--- src/rtl/bit_stuff_if.sv ---
// Serial bit-stream link between the packet encoder, the bit stuffer and the NRZI stage.
// The master side is the encoder/NRZI environment; the slave side is the stuffer itself.
interface bit_stuff_if;
    logic       bstr_in;
    logic       bstr_in_ready;
    logic       stall;
    logic       bstr_out;
    logic       bstr_out_ready;
    logic [7:0] stuff_cnt;

    modport master (
        output bstr_in,
        output bstr_in_ready,
        input  stall,
        input  bstr_out,
        input  bstr_out_ready,
        input  stuff_cnt
    );

    modport slave (
        input  bstr_in,
        input  bstr_in_ready,
        output stall,
        output bstr_out,
        output bstr_out_ready,
        output stuff_cnt
    );
endinterface

--- src/rtl/bit_stuff.sv ---
// USB-style bit stuffer: inserts a 0 after every run of six accepted 1s, with a
// one-cycle registered output and a registered stall while the zero is inserted.
module bit_stuff (
    input  logic        clk,
    input  logic        rst,
    bit_stuff_if.slave  bs
);

    typedef enum logic {
        ST_PASS,
        ST_STUFF
    } state_t;

    state_t      state, state_nx;
    logic [2:0]  ones, ones_nx;
    logic        prev_rdy;
    logic        data_p1, data_nx;
    logic        vld_p1, vld_nx;
    logic [7:0]  cnt, cnt_nx;

    function automatic logic [7:0] sat_inc(input logic [7:0] v);
        return (v == 8'hFF) ? v : v + 8'd1;
    endfunction

    always_ff @(posedge clk or posedge rst) begin
        if (rst) begin
            state    <= ST_PASS;
            ones     <= 3'd0;
            prev_rdy <= 1'b0;
            data_p1  <= 1'b0;
            vld_p1   <= 1'b0;
            cnt      <= 8'd0;
        end else begin
            state    <= state_nx;
            ones     <= ones_nx;
            prev_rdy <= bs.bstr_in_ready;
            data_p1  <= data_nx;
            vld_p1   <= vld_nx;
            cnt      <= cnt_nx;
        end
    end

    always_comb begin
        state_nx = state;
        ones_nx  = ones;
        data_nx  = 1'b0;
        vld_nx   = 1'b0;
        cnt_nx   = cnt;

        // The stuffed zero is emitted regardless of bstr_in_ready, so a packet
        // ending on a sixth 1 still gets its trailing zero.
        if (state == ST_STUFF) begin
            data_nx  = 1'b0;
            vld_nx   = 1'b1;
            ones_nx  = 3'd0;
            cnt_nx   = sat_inc(cnt);
            state_nx = ST_PASS;
        end else if (bs.bstr_in_ready) begin
            data_nx = bs.bstr_in;
            vld_nx  = 1'b1;
            if (!prev_rdy) begin
                cnt_nx = 8'd0;
            end
            if (bs.bstr_in) begin
                ones_nx = ones + 3'd1;
                if (ones == 3'd5) begin
                    state_nx = ST_STUFF;
                end
            end else begin
                ones_nx = 3'd0;
            end
        end else begin
            ones_nx = 3'd0;
        end
    end

    assign bs.stall          = (state == ST_STUFF);
    assign bs.bstr_out       = data_p1;
    assign bs.bstr_out_ready = vld_p1;
    assign bs.stuff_cnt      = cnt;

endmodule

--- src/flat_wrapper.sv ---
// flat-port wrapper written by rule: the top's interface ports become plain ports
module bit_stuff_flat 
  (clk, rst, bs_bstr_in, bs_bstr_in_ready, bs_stall, bs_bstr_out, bs_bstr_out_ready, bs_stuff_cnt);
  bit_stuff_if bs_i ();
  input  logic clk;
  input  logic rst;
  input wire logic [$bits(bs_i.bstr_in)-1:0] bs_bstr_in;
  input wire logic [$bits(bs_i.bstr_in_ready)-1:0] bs_bstr_in_ready;
  output wire logic [$bits(bs_i.stall)-1:0] bs_stall;
  output wire logic [$bits(bs_i.bstr_out)-1:0] bs_bstr_out;
  output wire logic [$bits(bs_i.bstr_out_ready)-1:0] bs_bstr_out_ready;
  output wire logic [$bits(bs_i.stuff_cnt)-1:0] bs_stuff_cnt;
  assign bs_i.bstr_in = bs_bstr_in;
  assign bs_i.bstr_in_ready = bs_bstr_in_ready;
  assign bs_stall = bs_i.stall;
  assign bs_bstr_out = bs_i.bstr_out;
  assign bs_bstr_out_ready = bs_i.bstr_out_ready;
  assign bs_stuff_cnt = bs_i.stuff_cnt;
  bit_stuff u_core (.clk(clk), .rst(rst), .bs(bs_i));
endmodule
--- config.mk ---
export PLATFORM = asap7
export DESIGN_NAME = bit_stuff_flat
export DESIGN_NICKNAME = d
export VERILOG_FILES = /design/src/rtl/bit_stuff_if.sv /design/src/rtl/bit_stuff.sv /design/src/flat_wrapper.sv
export SDC_FILE = /design/constraint.sdc
export NUM_CORES = 1
export LEC_CHECK = 0
export BUFFER_PORTS_ARGS = -buffer_cell BUFx2_ASAP7_75t_R
export CORE_MARGIN = 1.5
export CORE_UTILIZATION = 51
export CORNER = WC
export CTS_BUF_LIST = BUFx4_ASAP7_75t_R
export DETAILED_ROUTE_END_ITERATION = 16
export PLACE_DENSITY = 0.78
export REMOVE_ABC_BUFFERS = 1
export SLEW_MARGIN = 20
export SYNTH_ARGS = -nofsm -noshare
export SYNTH_HDL_FRONTEND = slang
export SYNTH_SLANG_ARGS = --single-unit
--- constraint.sdc ---
# times in ps, capacitances in fF
create_clock -name clk -period 357 [get_ports clk]
set_input_delay 35.7 -clock clk [delete_from_list [all_inputs] [get_ports clk]]
set_output_delay 35.7 -clock clk [all_outputs]
set_load 2 [all_outputs]
==> After elaboration in Yosys (flattened, before gate mapping) <==
Cells that the tools add are included.
{ "word_totals": {"ff_bits": 15, "output_inout_bits": 11, "wordCells": 29} }
{ "op_classes": {"add_sub_neg": 2, "n_eq_ne": 4, "mux": 15, "reduce_logical": 2} }
{ "op_table": {"columns": ["op", "count"], "rows": [
  ["8-bit two-way mux", 4],
  ["3-bit two-way mux", 3],
  ["8-bit by 1-bit adder with 8-bit output, second input constant", 1],
  ["8-bit == test, second input constant", 1],
  ["1-bit two-way mux", 8],
  ["3-bit by 1-bit adder with 3-bit output, second input constant", 1],
  ["3-bit == test, second input constant", 1],
  ["3-bit AND reduction", 1],
  ["2-bit by 1-bit != test with 1-bit output, second input constant", 1],
  ["2-bit != test, second input constant", 1],
  ["2-bit nonzero test", 1]
]} }

==> Depth between registers and ports, before layout <==
Gate-level depths: netlist of the first run.
{ "logic_depth": {"ltp_word": 5, "mapped_depth": 5, "mapped_depth_nobuf": 4} }

==> Worst setup path before layout of the first run <==
No wires, ideal clock.
{ "synth_timing": {"path_kind": "register -> register", "from": "reg u_core.cnt[0] (netlist: u_core.bs.stuff_cnt[0])", "to": "reg u_core.cnt[2] (netlist: u_core.bs.stuff_cnt[2])", "setup_ps": 33.0, "arrival_time_ps": 331.2, "t_required_ps": 324.0, "slack_ps": -7.2, "stages_incl_launch_ff": 6, "path_buffers": 1, "period_less_slack_ps": 364.2, "cell_sequence": "DFFASRHQNx1 OR4x1 OR3x1 NAND2x2 AO32x1 BUFx3"} }
{ "synth_between": {"elab_chain_len": 3} }
{ "synth_rtl": {"columns": ["element", "line_no", "source"], "rows": [
  ["from (decl)", "bit_stuff.sv:19", "logic [7:0] cnt, cnt_nx;"],
  ["from (signal assigned)", "bit_stuff.sv:39", "cnt <= cnt_nx;"],
  ["8-bit by 1-bit adder with 8-bit output or 8-bit == test (tied branches)", "bit_stuff.sv:22", "return (v == 8'hFF) ? v : v + 8'd1;"],
  ["8-bit two-way mux or 2-bit != test (tied branches)", null, null],
  ["8-bit two-way mux or 3-bit AND reduction (tied branches)", null, null]
]} }
Parallel ways exist; a longest one is shown, timed or not. The select of a mux whose other input is x is not followed.
A chain may end at the register's enable or synchronous reset.

==> Final worst setup path of the first run <==
{ "layout_timing": {"from": "reg u_core.cnt[3] (netlist: u_core.bs.stuff_cnt[3])", "to": "reg u_core.cnt[2] (netlist: u_core.bs.stuff_cnt[2])"} }
{ "layout_between": {"elab_chain_len": 3} }
{ "layout_rtl": {"columns": ["element", "line_no"], "rows": [
  ["8-bit == test", "bit_stuff.sv:22"],
  ["2-bit != test (no source line)", null],
  ["3-bit AND reduction (no source line)", null]
]} }
Every way passes these cells.

==> flow_summary.html, run 1 <==
<table>
<tr><th>Metric</th><th>Value</th></tr>
<tr><th colspan="2">Synth</th></tr>
<tr><td>Largest area contributor in the synthesized netlist</td><td>DFFASRHQNx1_ASAP7_75t_R</td></tr>
<tr><td>Number of distinct standard cells referenced by the synthesized netlist</td><td>24</td></tr>
<tr><td>Share of the synthesized area in the top cell type</td><td>52.63%</td></tr>
<tr><td>Syn_area_per_cell</td><td>0.1460 sq um</td></tr>
<tr><td>Leading post-synthesis cells by instance count</td><td>15 x DFFASRHQNx1_ASAP7_75t_R, 12 x INVx1_ASAP7_75t_R, 7 x AO21x1_ASAP7_75t_R</td></tr>
<tr><td>Flip-flop and latch count after synthesis</td><td>15</td></tr>
<tr><td>Number of cells produced by synthesis</td><td>74</td></tr>
<tr><td>Largest cells by area after synthesis</td><td>DFFASRHQNx1_ASAP7_75t_R 53%, AO21x1_ASAP7_75t_R 5.7%, INVx1_ASAP7_75t_R 4.9%</td></tr>
<tr><td>Mapped Area</td><td>around 11 sq um</td></tr>
<tr><td>Post-synthesis sequential area ratio</td><td>52.63%</td></tr>
<tr><td>FFs w/ async S/R, synth</td><td>100.0%</td></tr>
<tr><td>Most common cell in the synthesized netlist</td><td>DFFASRHQNx1_ASAP7_75t_R</td></tr>
<tr><td>Yosys warnings</td><td>1</td></tr>
<tr><td>Prevailing post-synth register cell</td><td>DFFASRHQNx1_ASAP7_75t_R</td></tr>
<tr><th colspan="2">Clocking</th></tr>
<tr><td>Clock Path Buffers</td><td>2</td></tr>
<tr><td>Number of buffers inserted for hold repair after clock tree synthesis</td><td>3</td></tr>
<tr><td>Total number of clock tree sinks</td><td>15</td></tr>
<tr><td>Post-cts gate resize count</td><td>0</td></tr>
<tr><td>Clock root buffer</td><td>BUFx4_ASAP7_75t_R</td></tr>
<tr><td>Post-CTS setup buffer count</td><td>0</td></tr>
<tr><td>H-tree lvl count</td><td>1</td></tr>
<tr><td>Source-to-sink clock delay at the later pin of the worst-skew pair</td><td>71 ps</td></tr>
<tr><td>Total clock buffers created by CTS</td><td>3</td></tr>
<tr><td>Clock tree from TritonCTS</td><td>built</td></tr>
<tr><td>Clock-pin slew of the registers on the worst-case setup and hold paths</td><td>29 ps</td></tr>
<tr><th colspan="2">STA</th></tr>
<tr><td>Final max-slew violation count</td><td>0</td></tr>
<tr><td>Final period demand of the worst path</td><td>around 340 ps</td></tr>
<tr><td>Actual transition at the worst max-transition pin</td><td>196.9 ps</td></tr>
<tr><td>Post-Route Hold Slack</td><td>roughly 12 ps</td></tr>
<tr><td>Setup TNS</td><td>0 ps</td></tr>
<tr><td>Fmax</td><td>2.953 GHz</td></tr>
<tr><td>Final-report hold violation count</td><td>0</td></tr>
<tr><td>RSZ-0062 raised after global routing</td><td>false</td></tr>
<tr><td>Remaining max-slew budget at the tightest pin</td><td>38.46%</td></tr>
<tr><td>Number of setup violations in the final report</td><td>0</td></tr>
<tr><td>Period utilization</td><td>94.86%</td></tr>
<tr><td>Final worst clock skew</td><td>3.594 ps</td></tr>
<tr><th colspan="2">Routing</th></tr>
<tr><td>First-pass detailed-route iteration total</td><td>2</td></tr>
<tr><td>Iteration-0 DRC Markers</td><td>9</td></tr>
<tr><td>Average wire per standard cell</td><td>1.384 microns</td></tr>
<tr><td>DRT Wirelength</td><td>202 microns</td></tr>
<tr><td>Drt via density</td><td>5.534</td></tr>
<tr><td>Number of DRC violations after detailed routing</td><td>0</td></tr>
<tr><td>Post-detailed-route count of antenna-violating nets</td><td>0</td></tr>
<tr><td>Total via count in the routed design</td><td>808</td></tr>
<tr><th colspan="2">Critical path</th></tr>
<tr><td>Biggest fanout along the worst timing path</td><td>5</td></tr>
<tr><td>Worst reg2reg setup slack</td><td>18 ps</td></tr>
<tr><td>Startpoint of the worst register-to-register path</td><td>u_core.bs.stuff_cnt[3]</td></tr>
<tr><td>Crit start category</td><td>register</td></tr>
<tr><td>Worst R2R Path Depth</td><td>4</td></tr>
<tr><td>Arrival time of the worst setup path</td><td>382 ps</td></tr>
<tr><td>WP data required</td><td>roughly 400 ps</td></tr>
<tr><td>Endpoint type of the worst setup path</td><td>register</td></tr>
<tr><td>WS Path Type</td><td>register to register</td></tr>
<tr><td>Worst reg2reg endpoint</td><td>u_core.bs.stuff_cnt[2]</td></tr>
<tr><th colspan="2">Floorplan</th></tr>
<tr><td>Die boundary height</td><td>7.602 microns</td></tr>
<tr><td>Std-Cell Core Area</td><td>19.83 sq um</td></tr>
<tr><td>Std-Cell Rows</td><td>16</td></tr>
<tr><td>Die width</td><td>7.602 microns</td></tr>
<tr><td>Boundary pin count</td><td>15</td></tr>
<tr><td>Initial cell density of the core</td><td>54.49%</td></tr>
<tr><td>Floorplan die area</td><td>57.79 sq um</td></tr>
<tr><th colspan="2">Pwr</th></tr>
<tr><td>Power Dens Cells</td><td>3834 nW/um^2</td></tr>
<tr><td>Leak pwr</td><td>0.1495 uW</td></tr>
<tr><td>Peak supply drop</td><td>approximately 2.4 mV</td></tr>
<tr><th colspan="2">Place</th></tr>
<tr><td>DPL Wire Length</td><td>160 microns</td></tr>
<tr><td>Final estimated routing congestion in global placement</td><td>around 0.51</td></tr>
<tr><td>IO Port Bufs</td><td>14</td></tr>
<tr><th colspan="2">Global route</th></tr>
<tr><td>GRT Overall Usage</td><td>4.623%</td></tr>
<tr><td>Sum of overflow across all layers after global routing</td><td>0</td></tr>
<tr><td>Via count of the first global-routing pass</td><td>760</td></tr>
<tr><td>Largest net degree at the start of global routing</td><td>16</td></tr>
<tr><td>First-pass GRT wire length</td><td>344 microns</td></tr>
<tr><th colspan="2">Layout</th></tr>
<tr><td>Combined flip-flop and latch cell area</td><td>5.686 sq um</td></tr>
<tr><td>Net count reported at finish</td><td>119</td></tr>
<tr><td>Relative area change from synthesis to final layout</td><td>32.25%</td></tr>
<tr><td>Area of the multi-input gates</td><td>roughly 4.2 sq um</td></tr>
<tr><td>Fill cell total of the finished layout</td><td>117</td></tr>
<tr><td>Post-route core utilization</td><td>72.06%</td></tr>
<tr><td>Antenna diode count</td><td>0</td></tr>
<tr><td>Ratio of cells with drive above 1 in the final layout</td><td>35.96%</td></tr>
<tr><th colspan="2">Hold path</th></tr>
<tr><td>Worst hold path class</td><td>input port to asynchronous set/reset pin</td></tr>
<tr><th colspan="2">Run</th></tr>
<tr><td>Maxcap violations</td><td>0</td></tr>
<tr><th colspan="2">Status</th></tr>
<tr><td>Run status</td><td>completed</td></tr>
</table>
-- how the worst max path moves through the flow --
stage,endpoint,start,cells after the start
after global placement,u_core.bs.stuff_cnt[1],u_core.bs.stuff_cnt[3],4
after detailed placement,u_core.bs.stuff_cnt[2],u_core.bs.stuff_cnt[3],4
final,u_core.bs.stuff_cnt[2],u_core.bs.stuff_cnt[3],4
after global routing,u_core.bs.stuff_cnt[2],u_core.bs.stuff_cnt[3],4
after floorplan,u_core.bs.stuff_cnt[2],u_core.bs.stuff_cnt[0],4
after CTS,u_core.bs.stuff_cnt[2],u_core.bs.stuff_cnt[3],4
-- power by group --
part	switching, uW	internal, uW	leakage (uW)	total, uW
clock	12.3	12.4	0.00566	24.7
sequential	0.588	23.9	0.0290	24.5
combinational	3.32	2.12	0.115	5.56
-- worst max-delay path, stage by stage, from the launching register on --
cell and delay, ps:
DFFASRHQNx1_ASAP7_75t_R 112, OR4x1_ASAP7_75t_R 70, OR3x1_ASAP7_75t_R 58, NAND2x2_ASAP7_75t_R 30, AO32x1_ASAP7_75t_R 42
-- metrics by stage --
stage / setup slack [ps] / cells / instance area, sq um / total power [uW]
after detailed placement: 20.59 / 139 / 13.71 / 30.22
after global routing: 10.61 / 146 / 14.29 / 56.96
after global placement: 27.14 / 139 / 13.71 / 30.11
after floorplan: 15.27 / 85 / 11.17 / 28.78
after CTS: 19.18 / 146 / 14.29 / 55.27
final: 18.33 / 146 / 14.29 / 54.78
-- logic make-up after synthesis --
| kind of cell | after synthesis | synth area share [%] |
|---|---|---|
| and+or+nand+nor | 23 | 19.84 |
| buffers and inverters | 16 | 7.692 |
| AOI/OAI and AO/OA | 17 | 16.46 |
| xor gates and xnor gates | 2 | 2.969 |
| DFF | 15 | 52.63 |
| other | 1 | 0.4049 |
-- flip-flops by register name, summed over array words and instances, names as in the netlist --
name,flops
u_core.bs.bstr_out,1
u_core.bs.stall,1
u_core.prev_rdy,1
u_core.ones,3
u_core.bs.bstr_out_ready,1
u_core.bs.stuff_cnt,8
-- layout make-up --
class	count	share of cell area [%]
Sequential cell	15	39.80
Multi-Input combinational cell	42	29.69
Timing Repair Buffer	25	12.76
Tap cell	32	6.531
Tie cell	15	4.592
Inverter	13	4.082
Clock buffer	3	2.143
Clock inverter	1	0.4082
-- per-layer routing --
metal	global-route usage, %	share of wire (%)	vias to the layer above	wire, microns
M7	0	0	-	0
M6	0	0	0	0
M5	1.520	2.0	0	4
M4	1.993	9.4	8	19
M3	9.081	50	52	102
M2	10.01	38	438	76
M1	-	-	310	-
-- placed cells by master (no fill, tap or decap) --
| cell type | Yosys | final |
|---|---|---|
| BUFx4_ASAP7_75t_R | 0 | 3 |
| OA21x2_ASAP7_75t_R | 2 | 2 |
| AO32x1_ASAP7_75t_R | 2 | 2 |
| OR3x1_ASAP7_75t_R | 5 | 5 |
| INVx1_ASAP7_75t_R | 12 | 12 |
| OR2x2_ASAP7_75t_R | 3 | 3 |
| AOI22x1_ASAP7_75t_R | 1 | 1 |
| TIEHIx1_ASAP7_75t_R | 1 | 15 |
| AND3x1_ASAP7_75t_R | 4 | 4 |
| NAND2x1_ASAP7_75t_R | 1 | 1 |
| AO22x1_ASAP7_75t_R | 1 | 1 |
| XOR2x2_ASAP7_75t_R | 2 | 2 |
| NAND2x2_ASAP7_75t_R | 1 | 1 |
| AOI21x1_ASAP7_75t_R | 1 | 1 |
| NOR2x1_ASAP7_75t_R | 3 | 3 |
| OR5x1_ASAP7_75t_R | 1 | 1 |
| BUFx2_ASAP7_75t_R | 1 | 25 |
| OAI21x1_ASAP7_75t_R | 2 | 2 |
| AO21x2_ASAP7_75t_R | 1 | 1 |
| AO21x1_ASAP7_75t_R | 7 | 7 |
| INVx2_ASAP7_75t_R | 1 | 2 |
| DFFASRHQNx1_ASAP7_75t_R | 15 | 15 |
| AND2x2_ASAP7_75t_R | 2 | 2 |
| OR4x1_ASAP7_75t_R | 3 | 3 |
No activity file was read; power rests on OpenSTA's default activity.
==> run 2, diff against run 1 <==
--- a/config.mk
+++ b/config.mk
@@ -6,7 +6,7 @@
 export NUM_CORES = 1
 export LEC_CHECK = 0
 export BUFFER_PORTS_ARGS = -buffer_cell BUFx2_ASAP7_75t_R
-export CORE_MARGIN = 1.5
+export CORE_MARGIN = 3
 export CORE_UTILIZATION = 51
 export CORNER = WC
 export CTS_BUF_LIST = BUFx4_ASAP7_75t_R
==> flow_summary.html, run 2 (synthesized netlist as in run 1, its figures left out) <==
<table>
<tr><th>Metric</th><th>Value</th></tr>
<tr><th colspan="2">Clocking</th></tr>
<tr><td>Clock Path Buffers</td><td>2</td></tr>
<tr><td>Post-cts gate resize count</td><td>0</td></tr>
<tr><td>Clock-pin slew of the registers on the worst-case setup and hold paths</td><td>about 30 ps</td></tr>
<tr><td>Clock root buffer</td><td>BUFx4_ASAP7_75t_R</td></tr>
<tr><td>Source-to-sink clock delay at the later pin of the worst-skew pair</td><td>approximately 70 ps</td></tr>
<tr><td>Total number of clock tree sinks</td><td>15</td></tr>
<tr><td>H-tree lvl count</td><td>1</td></tr>
<tr><td>Total clock buffers created by CTS</td><td>3</td></tr>
<tr><td>Clock tree from TritonCTS</td><td>built</td></tr>
<tr><th colspan="2">Floorplan</th></tr>
<tr><td>Std-Cell Core Area</td><td>about 20 sq um</td></tr>
<tr><td>Die boundary height</td><td>10.60 microns</td></tr>
<tr><td>Boundary pin count</td><td>15</td></tr>
<tr><td>Die width</td><td>10.60 microns</td></tr>
<tr><td>Std-Cell Rows</td><td>16</td></tr>
<tr><td>Floorplan die area</td><td>112.4 sq um</td></tr>
<tr><td>Initial cell density of the core</td><td>55.13%</td></tr>
<tr><th colspan="2">STA</th></tr>
<tr><td>Remaining max-slew budget at the tightest pin</td><td>38.38%</td></tr>
<tr><td>Final worst clock skew</td><td>3.191 ps</td></tr>
<tr><td>Fmax</td><td>2.913 GHz</td></tr>
<tr><td>Post-Route Hold Slack</td><td>10.09 ps</td></tr>
<tr><td>RSZ-0062 raised after global routing</td><td>false</td></tr>
<tr><td>Period utilization</td><td>slightly below 100%</td></tr>
<tr><td>Post-layout worst setup margin</td><td>13.75 ps</td></tr>
<tr><td>Final-report hold violation count</td><td>0</td></tr>
<tr><td>Number of setup violations in the final report</td><td>0</td></tr>
<tr><td>Setup TNS</td><td>0 ps</td></tr>
<tr><td>Actual transition at the worst max-transition pin</td><td>197.2 ps</td></tr>
<tr><td>Final period demand of the worst path</td><td>343.2 ps</td></tr>
<tr><td>Final max-slew violation count</td><td>0</td></tr>
<tr><th colspan="2">Critical path</th></tr>
<tr><td>Endpoint type of the worst setup path</td><td>register</td></tr>
<tr><td>WP data required</td><td>404 ps</td></tr>
<tr><td>Crit start category</td><td>register</td></tr>
<tr><td>Arrival time of the worst setup path</td><td>around 390 ps</td></tr>
<tr><td>WS Path Type</td><td>register to register</td></tr>
<tr><td>Biggest fanout along the worst timing path</td><td>5</td></tr>
<tr><th colspan="2">Pwr</th></tr>
<tr><td>Pwr Total</td><td>between 50 and 60 uW</td></tr>
<tr><td>Peak supply drop</td><td>1.709 mV</td></tr>
<tr><td>Power Dens Cells</td><td>3865 nW/um^2</td></tr>
<tr><td>Leak pwr</td><td>around 0.15 uW</td></tr>
<tr><th colspan="2">Hold path</th></tr>
<tr><td>Worst hold path class</td><td>input port to asynchronous set/reset pin</td></tr>
<tr><th colspan="2">Place</th></tr>
<tr><td>IO Port Bufs</td><td>14</td></tr>
<tr><td>Final estimated routing congestion in global placement</td><td>0.5036</td></tr>
<tr><td>Pre-CTS setup slack</td><td>14.08 ps</td></tr>
<tr><td>DPL Wire Length</td><td>180.4 microns</td></tr>
<tr><th colspan="2">Global route</th></tr>
<tr><td>First-pass GRT wire length</td><td>358 microns</td></tr>
<tr><td>Sum of overflow across all layers after global routing</td><td>0</td></tr>
<tr><td>GRT Overall Usage</td><td>about 2.6%</td></tr>
<tr><td>Largest net degree at the start of global routing</td><td>16</td></tr>
<tr><td>Via count of the first global-routing pass</td><td>739</td></tr>
<tr><th colspan="2">Layout</th></tr>
<tr><td>Antenna diode count</td><td>0</td></tr>
<tr><td>Post-route core utilization</td><td>between 70 and 80%</td></tr>
<tr><td>Commonest non-fill, non-tap cell in the layout</td><td>BUFx2_ASAP7_75t_R</td></tr>
<tr><td>Relative area change from synthesis to final layout</td><td>32.93%</td></tr>
<tr><td>Ratio of cells with drive above 1 in the final layout</td><td>36.52%</td></tr>
<tr><td>Fill cell total of the finished layout</td><td>108</td></tr>
<tr><td>Most used cells in the layout excluding fill and tap cells</td><td>26 x BUFx2_ASAP7_75t_R, 15 x DFFASRHQNx1_ASAP7_75t_R, 15 x TIEHIx1_ASAP7_75t_R</td></tr>
<tr><td>Flip-flop count of the largest register after layout</td><td>8</td></tr>
<tr><td>Net count reported at finish</td><td>120</td></tr>
<tr><th colspan="2">Routing</th></tr>
<tr><td>Total via count in the routed design</td><td>787</td></tr>
<tr><td>Number of DRC violations after detailed routing</td><td>0</td></tr>
<tr><td>First-pass detailed-route iteration total</td><td>2</td></tr>
<tr><td>DRT Wirelength</td><td>219 microns</td></tr>
<tr><td>Post-detailed-route count of antenna-violating nets</td><td>0</td></tr>
<tr><td>Average wire per standard cell</td><td>1.490 microns</td></tr>
<tr><td>Iteration-0 DRC Markers</td><td>16</td></tr>
<tr><td>Drt via density</td><td>around 5.4</td></tr>
<tr><th colspan="2">Run</th></tr>
<tr><td>Maxcap violations</td><td>0</td></tr>
<tr><th colspan="2">Status</th></tr>
<tr><td>Run status</td><td>completed</td></tr>
</table>
[run 2: metal layers]
metal,track usage (%),part of all wire [%],wire [microns]
M2,5.525,37,82
M3,4.225,43,94
M4,1.398,11,25
M5,1.555,7.8,17
M6,0,0,0
M7,0,0,0
[run 2: path summary, 6_finish.rpt]
path,startpoint,to,slack [ps],cells after the start
setup reg to reg,u_core.bs.stuff_cnt[3],u_core.bs.stuff_cnt[3],14,4
max in group asynchronous,rst,u_core.bs.stuff_cnt[1],306,2
hold / removal,rst,u_core.bs.stuff_cnt[6],10,2
min in group clk,bs_bstr_in,u_core.bs.bstr_out,25,3
setup / recovery,u_core.bs.stuff_cnt[3],u_core.bs.stuff_cnt[3],14,4
hold reg to reg,u_core.ones[1],u_core.bs.stall,114,1
[run 2: area by class of cell]
type / instances / area (sq um) / share of cell area [%]
Sequential cell: 15 / 5.686 / 39.59
Tie cell: 15 / 0.6561 / 4.569
Clock inverter: 1 / 0.05832 / 0.4061
Inverter: 13 / 0.5832 / 4.061
Tap cell: 32 / 0.9331 / 6.497
Multi-Input combinational cell: 42 / 4.243 / 29.54
Timing Repair Buffer: 26 / 1.895 / 13.20
Clock buffer: 3 / 0.3062 / 2.132
[run 2: power by group]
part           leakage, uW  internal, uW  switching [uW]
clock              0.00566          12.4            13.1
sequential          0.0290          23.9           0.578
combinational        0.116          2.12            3.30
[run 2: repair_timing]
item | CTS | global route
setup buffers | 1 | 0
endpoints found under the hold margin | 2 | 0
setup endpoints to repair | 1 | 0
hold buffers | 3 | 0
[run 2: critical path, stage by stage (launching register included)]
cell	delay (ps)
DFFASRHQNx1_ASAP7_75t_R	107
OR4x1_ASAP7_75t_R	76
OR3x1_ASAP7_75t_R	62
NAND2x2_ASAP7_75t_R	30
AO32x1_ASAP7_75t_R	43
[run 2: stage by stage]
stage | instances | area [sq um]
final | 147 | 14.36
after global routing | 147 | 14.36
after CTS | 147 | 14.36
after detailed placement | 139 | 13.71
after global placement | 139 | 13.71
after floorplan | 85 | 11.17
==> run 3, diff against run 2 <==
--- a/config.mk
+++ b/config.mk
@@ -11,6 +11,7 @@
 export CORNER = WC
 export CTS_BUF_LIST = BUFx4_ASAP7_75t_R
 export DETAILED_ROUTE_END_ITERATION = 16
+export MAX_ROUTING_LAYER = M5
 export PLACE_DENSITY = 0.78
 export REMOVE_ABC_BUFFERS = 1
 export SLEW_MARGIN = 20
==> flow_summary.html, run 3 (synthesized netlist as in run 1, its figures left out) <==
<table>
<tr><th>Metric</th><th>Value</th></tr>
<tr><th colspan="2">Pwr</th></tr>
<tr><td>Logic gate share of total power</td><td>9.6%</td></tr>
<tr><td>P_int</td><td>41.70 uW</td></tr>
<tr><td>Pwr Total</td><td>57.65 uW</td></tr>
<tr><td>Clock Power Share</td><td>47.9%</td></tr>
<tr><td>Leak pwr</td><td>between 0.15 and 0.2 uW</td></tr>
<tr><td>Flop pwr share</td><td>42.5%</td></tr>
<tr><td>Peak supply drop</td><td>1.618 mV</td></tr>
<tr><td>Power Dens Cells</td><td>3982 nW/um^2</td></tr>
<tr><td>Sw frac</td><td>27.40%</td></tr>
<tr><td>Net switching power figure</td><td>between 15 and 20 uW</td></tr>
<tr><th colspan="2">Critical path</th></tr>
<tr><td>Delay contributed by the slowest stage of the critical path</td><td>roughly 120 ps</td></tr>
<tr><td>Endpoint type of the worst setup path</td><td>output pin</td></tr>
<tr><td>Arrival time of the worst setup path</td><td>308 ps</td></tr>
<tr><td>WS Path Type</td><td>register to output pin</td></tr>
<tr><td>Critical-path cell list</td><td>INVx2, BUFx2, BUFx2</td></tr>
<tr><td>Most common cell type on the critical path</td><td>BUFx2_ASAP7_75t_R</td></tr>
<tr><td>Worst Path Buf+Inv</td><td>3</td></tr>
<tr><td>Slowest CP cell</td><td>DFFASRHQNx1_ASAP7_75t_R</td></tr>
<tr><td>Family of cells with the greatest summed delay on the critical path</td><td>buffers and inverters</td></tr>
<tr><td>Crit start category</td><td>register</td></tr>
<tr><td>Biggest fanout along the worst timing path</td><td>7</td></tr>
<tr><td>WP data required</td><td>321 ps</td></tr>
<tr><th colspan="2">Place</th></tr>
<tr><td>DPL Wire Length</td><td>179 microns</td></tr>
<tr><td>Final estimated routing congestion in global placement</td><td>around 0.53</td></tr>
<tr><td>Area of placed instances</td><td>roughly 14 sq um</td></tr>
<tr><td>IO Port Bufs</td><td>14</td></tr>
<tr><th colspan="2">Routing</th></tr>
<tr><td>Post-detailed-route count of antenna-violating nets</td><td>0</td></tr>
<tr><td>DRT Wirelength</td><td>roughly 220 microns</td></tr>
<tr><td>Total via count in the routed design</td><td>between 800 and 900</td></tr>
<tr><td>Top routing layer used</td><td>M5</td></tr>
<tr><td>First-pass detailed-route iteration total</td><td>3</td></tr>
<tr><td>Total M3 wirelength after detailed routing</td><td>98 microns</td></tr>
<tr><td>Number of DRC violations after detailed routing</td><td>0</td></tr>
<tr><td>Average wire per standard cell</td><td>1.507 microns</td></tr>
<tr><td>Drt via density</td><td>5.473</td></tr>
<tr><td>Iteration-0 DRC Markers</td><td>24</td></tr>
<tr><td>M2 layer wirelength in the final routing</td><td>85 microns</td></tr>
<tr><td>M4 wirelength from detailed routing</td><td>24 microns</td></tr>
<tr><th colspan="2">Layout</th></tr>
<tr><td>Post-route core utilization</td><td>~74%</td></tr>
<tr><td>Most used cells in the layout excluding fill and tap cells</td><td>27 x BUFx2_ASAP7_75t_R, 15 x DFFASRHQNx1_ASAP7_75t_R, 15 x TIEHIx1_ASAP7_75t_R</td></tr>
<tr><td>Flip-flop count of the largest register after layout</td><td>8</td></tr>
<tr><td>Antenna diode count</td><td>0</td></tr>
<tr><td>Relative area change from synthesis to final layout</td><td>34.00%</td></tr>
<tr><td>Area of all placed cells without fillers</td><td>14.48 sq um</td></tr>
<tr><td>Ratio of cells with drive above 1 in the final layout</td><td>~37%</td></tr>
<tr><td>Combined flip-flop and latch cell area</td><td>5.686 sq um</td></tr>
<tr><td>Fill cell total of the finished layout</td><td>108</td></tr>
<tr><td>Commonest non-fill, non-tap cell in the layout</td><td>BUFx2_ASAP7_75t_R</td></tr>
<tr><td>Area of the multi-input gates</td><td>4.243 sq um</td></tr>
<tr><td>Net count reported at finish</td><td>between 100 and 150</td></tr>
<tr><th colspan="2">Clocking</th></tr>
<tr><td>Total clock buffers created by CTS</td><td>3</td></tr>
<tr><td>Clock tree from TritonCTS</td><td>built</td></tr>
<tr><td>Clock Path Buffers</td><td>2</td></tr>
<tr><td>Clock root buffer</td><td>BUFx4_ASAP7_75t_R</td></tr>
<tr><td>Source-to-sink clock delay at the later pin of the worst-skew pair</td><td>slightly above 70 ps</td></tr>
<tr><td>Clock-pin slew of the registers on the worst-case setup and hold paths</td><td>28 ps</td></tr>
<tr><td>Total number of clock tree sinks</td><td>15</td></tr>
<tr><td>H-tree lvl count</td><td>1</td></tr>
<tr><th colspan="2">Global route</th></tr>
<tr><td>Largest net degree at the start of global routing</td><td>16</td></tr>
<tr><td>GRT Overall Usage</td><td>3.295%</td></tr>
<tr><td>Sum of overflow across all layers after global routing</td><td>0</td></tr>
<tr><td>Via count of the first global-routing pass</td><td>a little under 800</td></tr>
<tr><td>First-pass GRT wire length</td><td>358 microns</td></tr>
<tr><th colspan="2">Floorplan</th></tr>
<tr><td>Die boundary height</td><td>10.60 microns</td></tr>
<tr><td>Initial cell density of the core</td><td>55.13%</td></tr>
<tr><td>Std-Cell Core Area</td><td>around 20 sq um</td></tr>
<tr><td>Std-Cell Rows</td><td>16</td></tr>
<tr><td>Die width</td><td>10.60 microns</td></tr>
<tr><td>Boundary pin count</td><td>15</td></tr>
<tr><td>Floorplan die area</td><td>~110 sq um</td></tr>
<tr><th colspan="2">STA</th></tr>
<tr><td>Post-Route Hold Slack</td><td>11.84 ps</td></tr>
<tr><td>Setup TNS</td><td>0 ps</td></tr>
<tr><td>Final max-slew violation count</td><td>0</td></tr>
<tr><td>Final-report hold violation count</td><td>0</td></tr>
<tr><td>Final period demand of the worst path</td><td>about 340 ps</td></tr>
<tr><td>RSZ-0062 raised after global routing</td><td>false</td></tr>
<tr><td>Fmax</td><td>2.910 GHz</td></tr>
<tr><td>Period utilization</td><td>96.27%</td></tr>
<tr><td>Actual transition at the worst max-transition pin</td><td>196.2 ps</td></tr>
<tr><td>Remaining max-slew budget at the tightest pin</td><td>between 30% and 40%</td></tr>
<tr><td>Number of setup violations in the final report</td><td>0</td></tr>
<tr><td>Final worst clock skew</td><td>2.935 ps</td></tr>
<tr><th colspan="2">Status</th></tr>
<tr><td>Run status</td><td>completed</td></tr>
<tr><th colspan="2">Hold path</th></tr>
<tr><td>Worst hold path class</td><td>input port to asynchronous set/reset pin</td></tr>
<tr><th colspan="2">Run</th></tr>
<tr><td>Maxcap violations</td><td>0</td></tr>
</table>
## run 3: worst paths after layout
| check | endpoint | cells after the start | from | slack (ps) |
|---|---|---|---|---|
| max in group asynchronous | u_core.bs.stuff_cnt[1] | 2 | rst | 306 |
| min reg2reg | u_core.bs.stall | 1 | u_core.ones[1] | 113 |
| max | bs_stall | 3 | u_core.bs.stall | 13 |
| max reg2reg | u_core.bs.stuff_cnt[3] | 4 | u_core.bs.stuff_cnt[3] | 14 |
| min in group clk | u_core.bs.bstr_out | 3 | bs_bstr_in | 27 |
| min | u_core.bs.stuff_cnt[7] | 2 | rst | 12 |
## run 3: per-stage QoR
| step | worst slack, ps | cells |
|---|---|---|
| after global routing | 2.074 | 148 |
| final | 13.33 | 148 |
| after global placement | 20.55 | 139 |
| after CTS | 1.959 | 146 |
| after floorplan | 15.27 | 85 |
| after detailed placement | 17.96 | 139 |
## run 3: per-layer routing
metal	vias up	GRT usage [%]
M1	314	-
M2	423	5.394
M3	60	4.334
M4	13	1.327
M5	0	1.446
M6	0	-
M7	-	-
## run 3: cell type report
| type | instances | share of cell area (%) |
|---|---|---|
| clock buffers | 4 | 2.820 |
| inverters | 13 | 4.028 |
| multi-input cells | 42 | 29.31 |
| flip-flops and latches | 15 | 39.28 |
| well taps | 32 | 6.445 |
| tie cells | 15 | 4.532 |
| repair buffers | 27 | 13.60 |
## run 3: power groups by stage
stage	clock [uW]	combinational [uW]	sequential (uW)
2_1_floorplan	0	3.71	25.1
3_3_place_gp	0	5.06	25.1
3_5_place_dp	0	5.08	25.1
4_1_cts	27.7	5.53	24.5
5_1_grt	28.9	5.93	24.5
6_report	27.6	5.54	24.5
## run 3: worst reg2reg max path: cells and delay by family (launching register included)
kind	cells	stage delay [ps]
AND/OR/NAND/NOR	3	169
flip-flops	1	108
AO/OA/AOI/OAI	1	42
## run 3: repair_timing
item,in CTS,in global routing
hold buffers,3,0
gates resized for setup,0,0
endpoints found under the hold margin,2,0
setup buffers,0,2
setup endpoints to repair,0,1
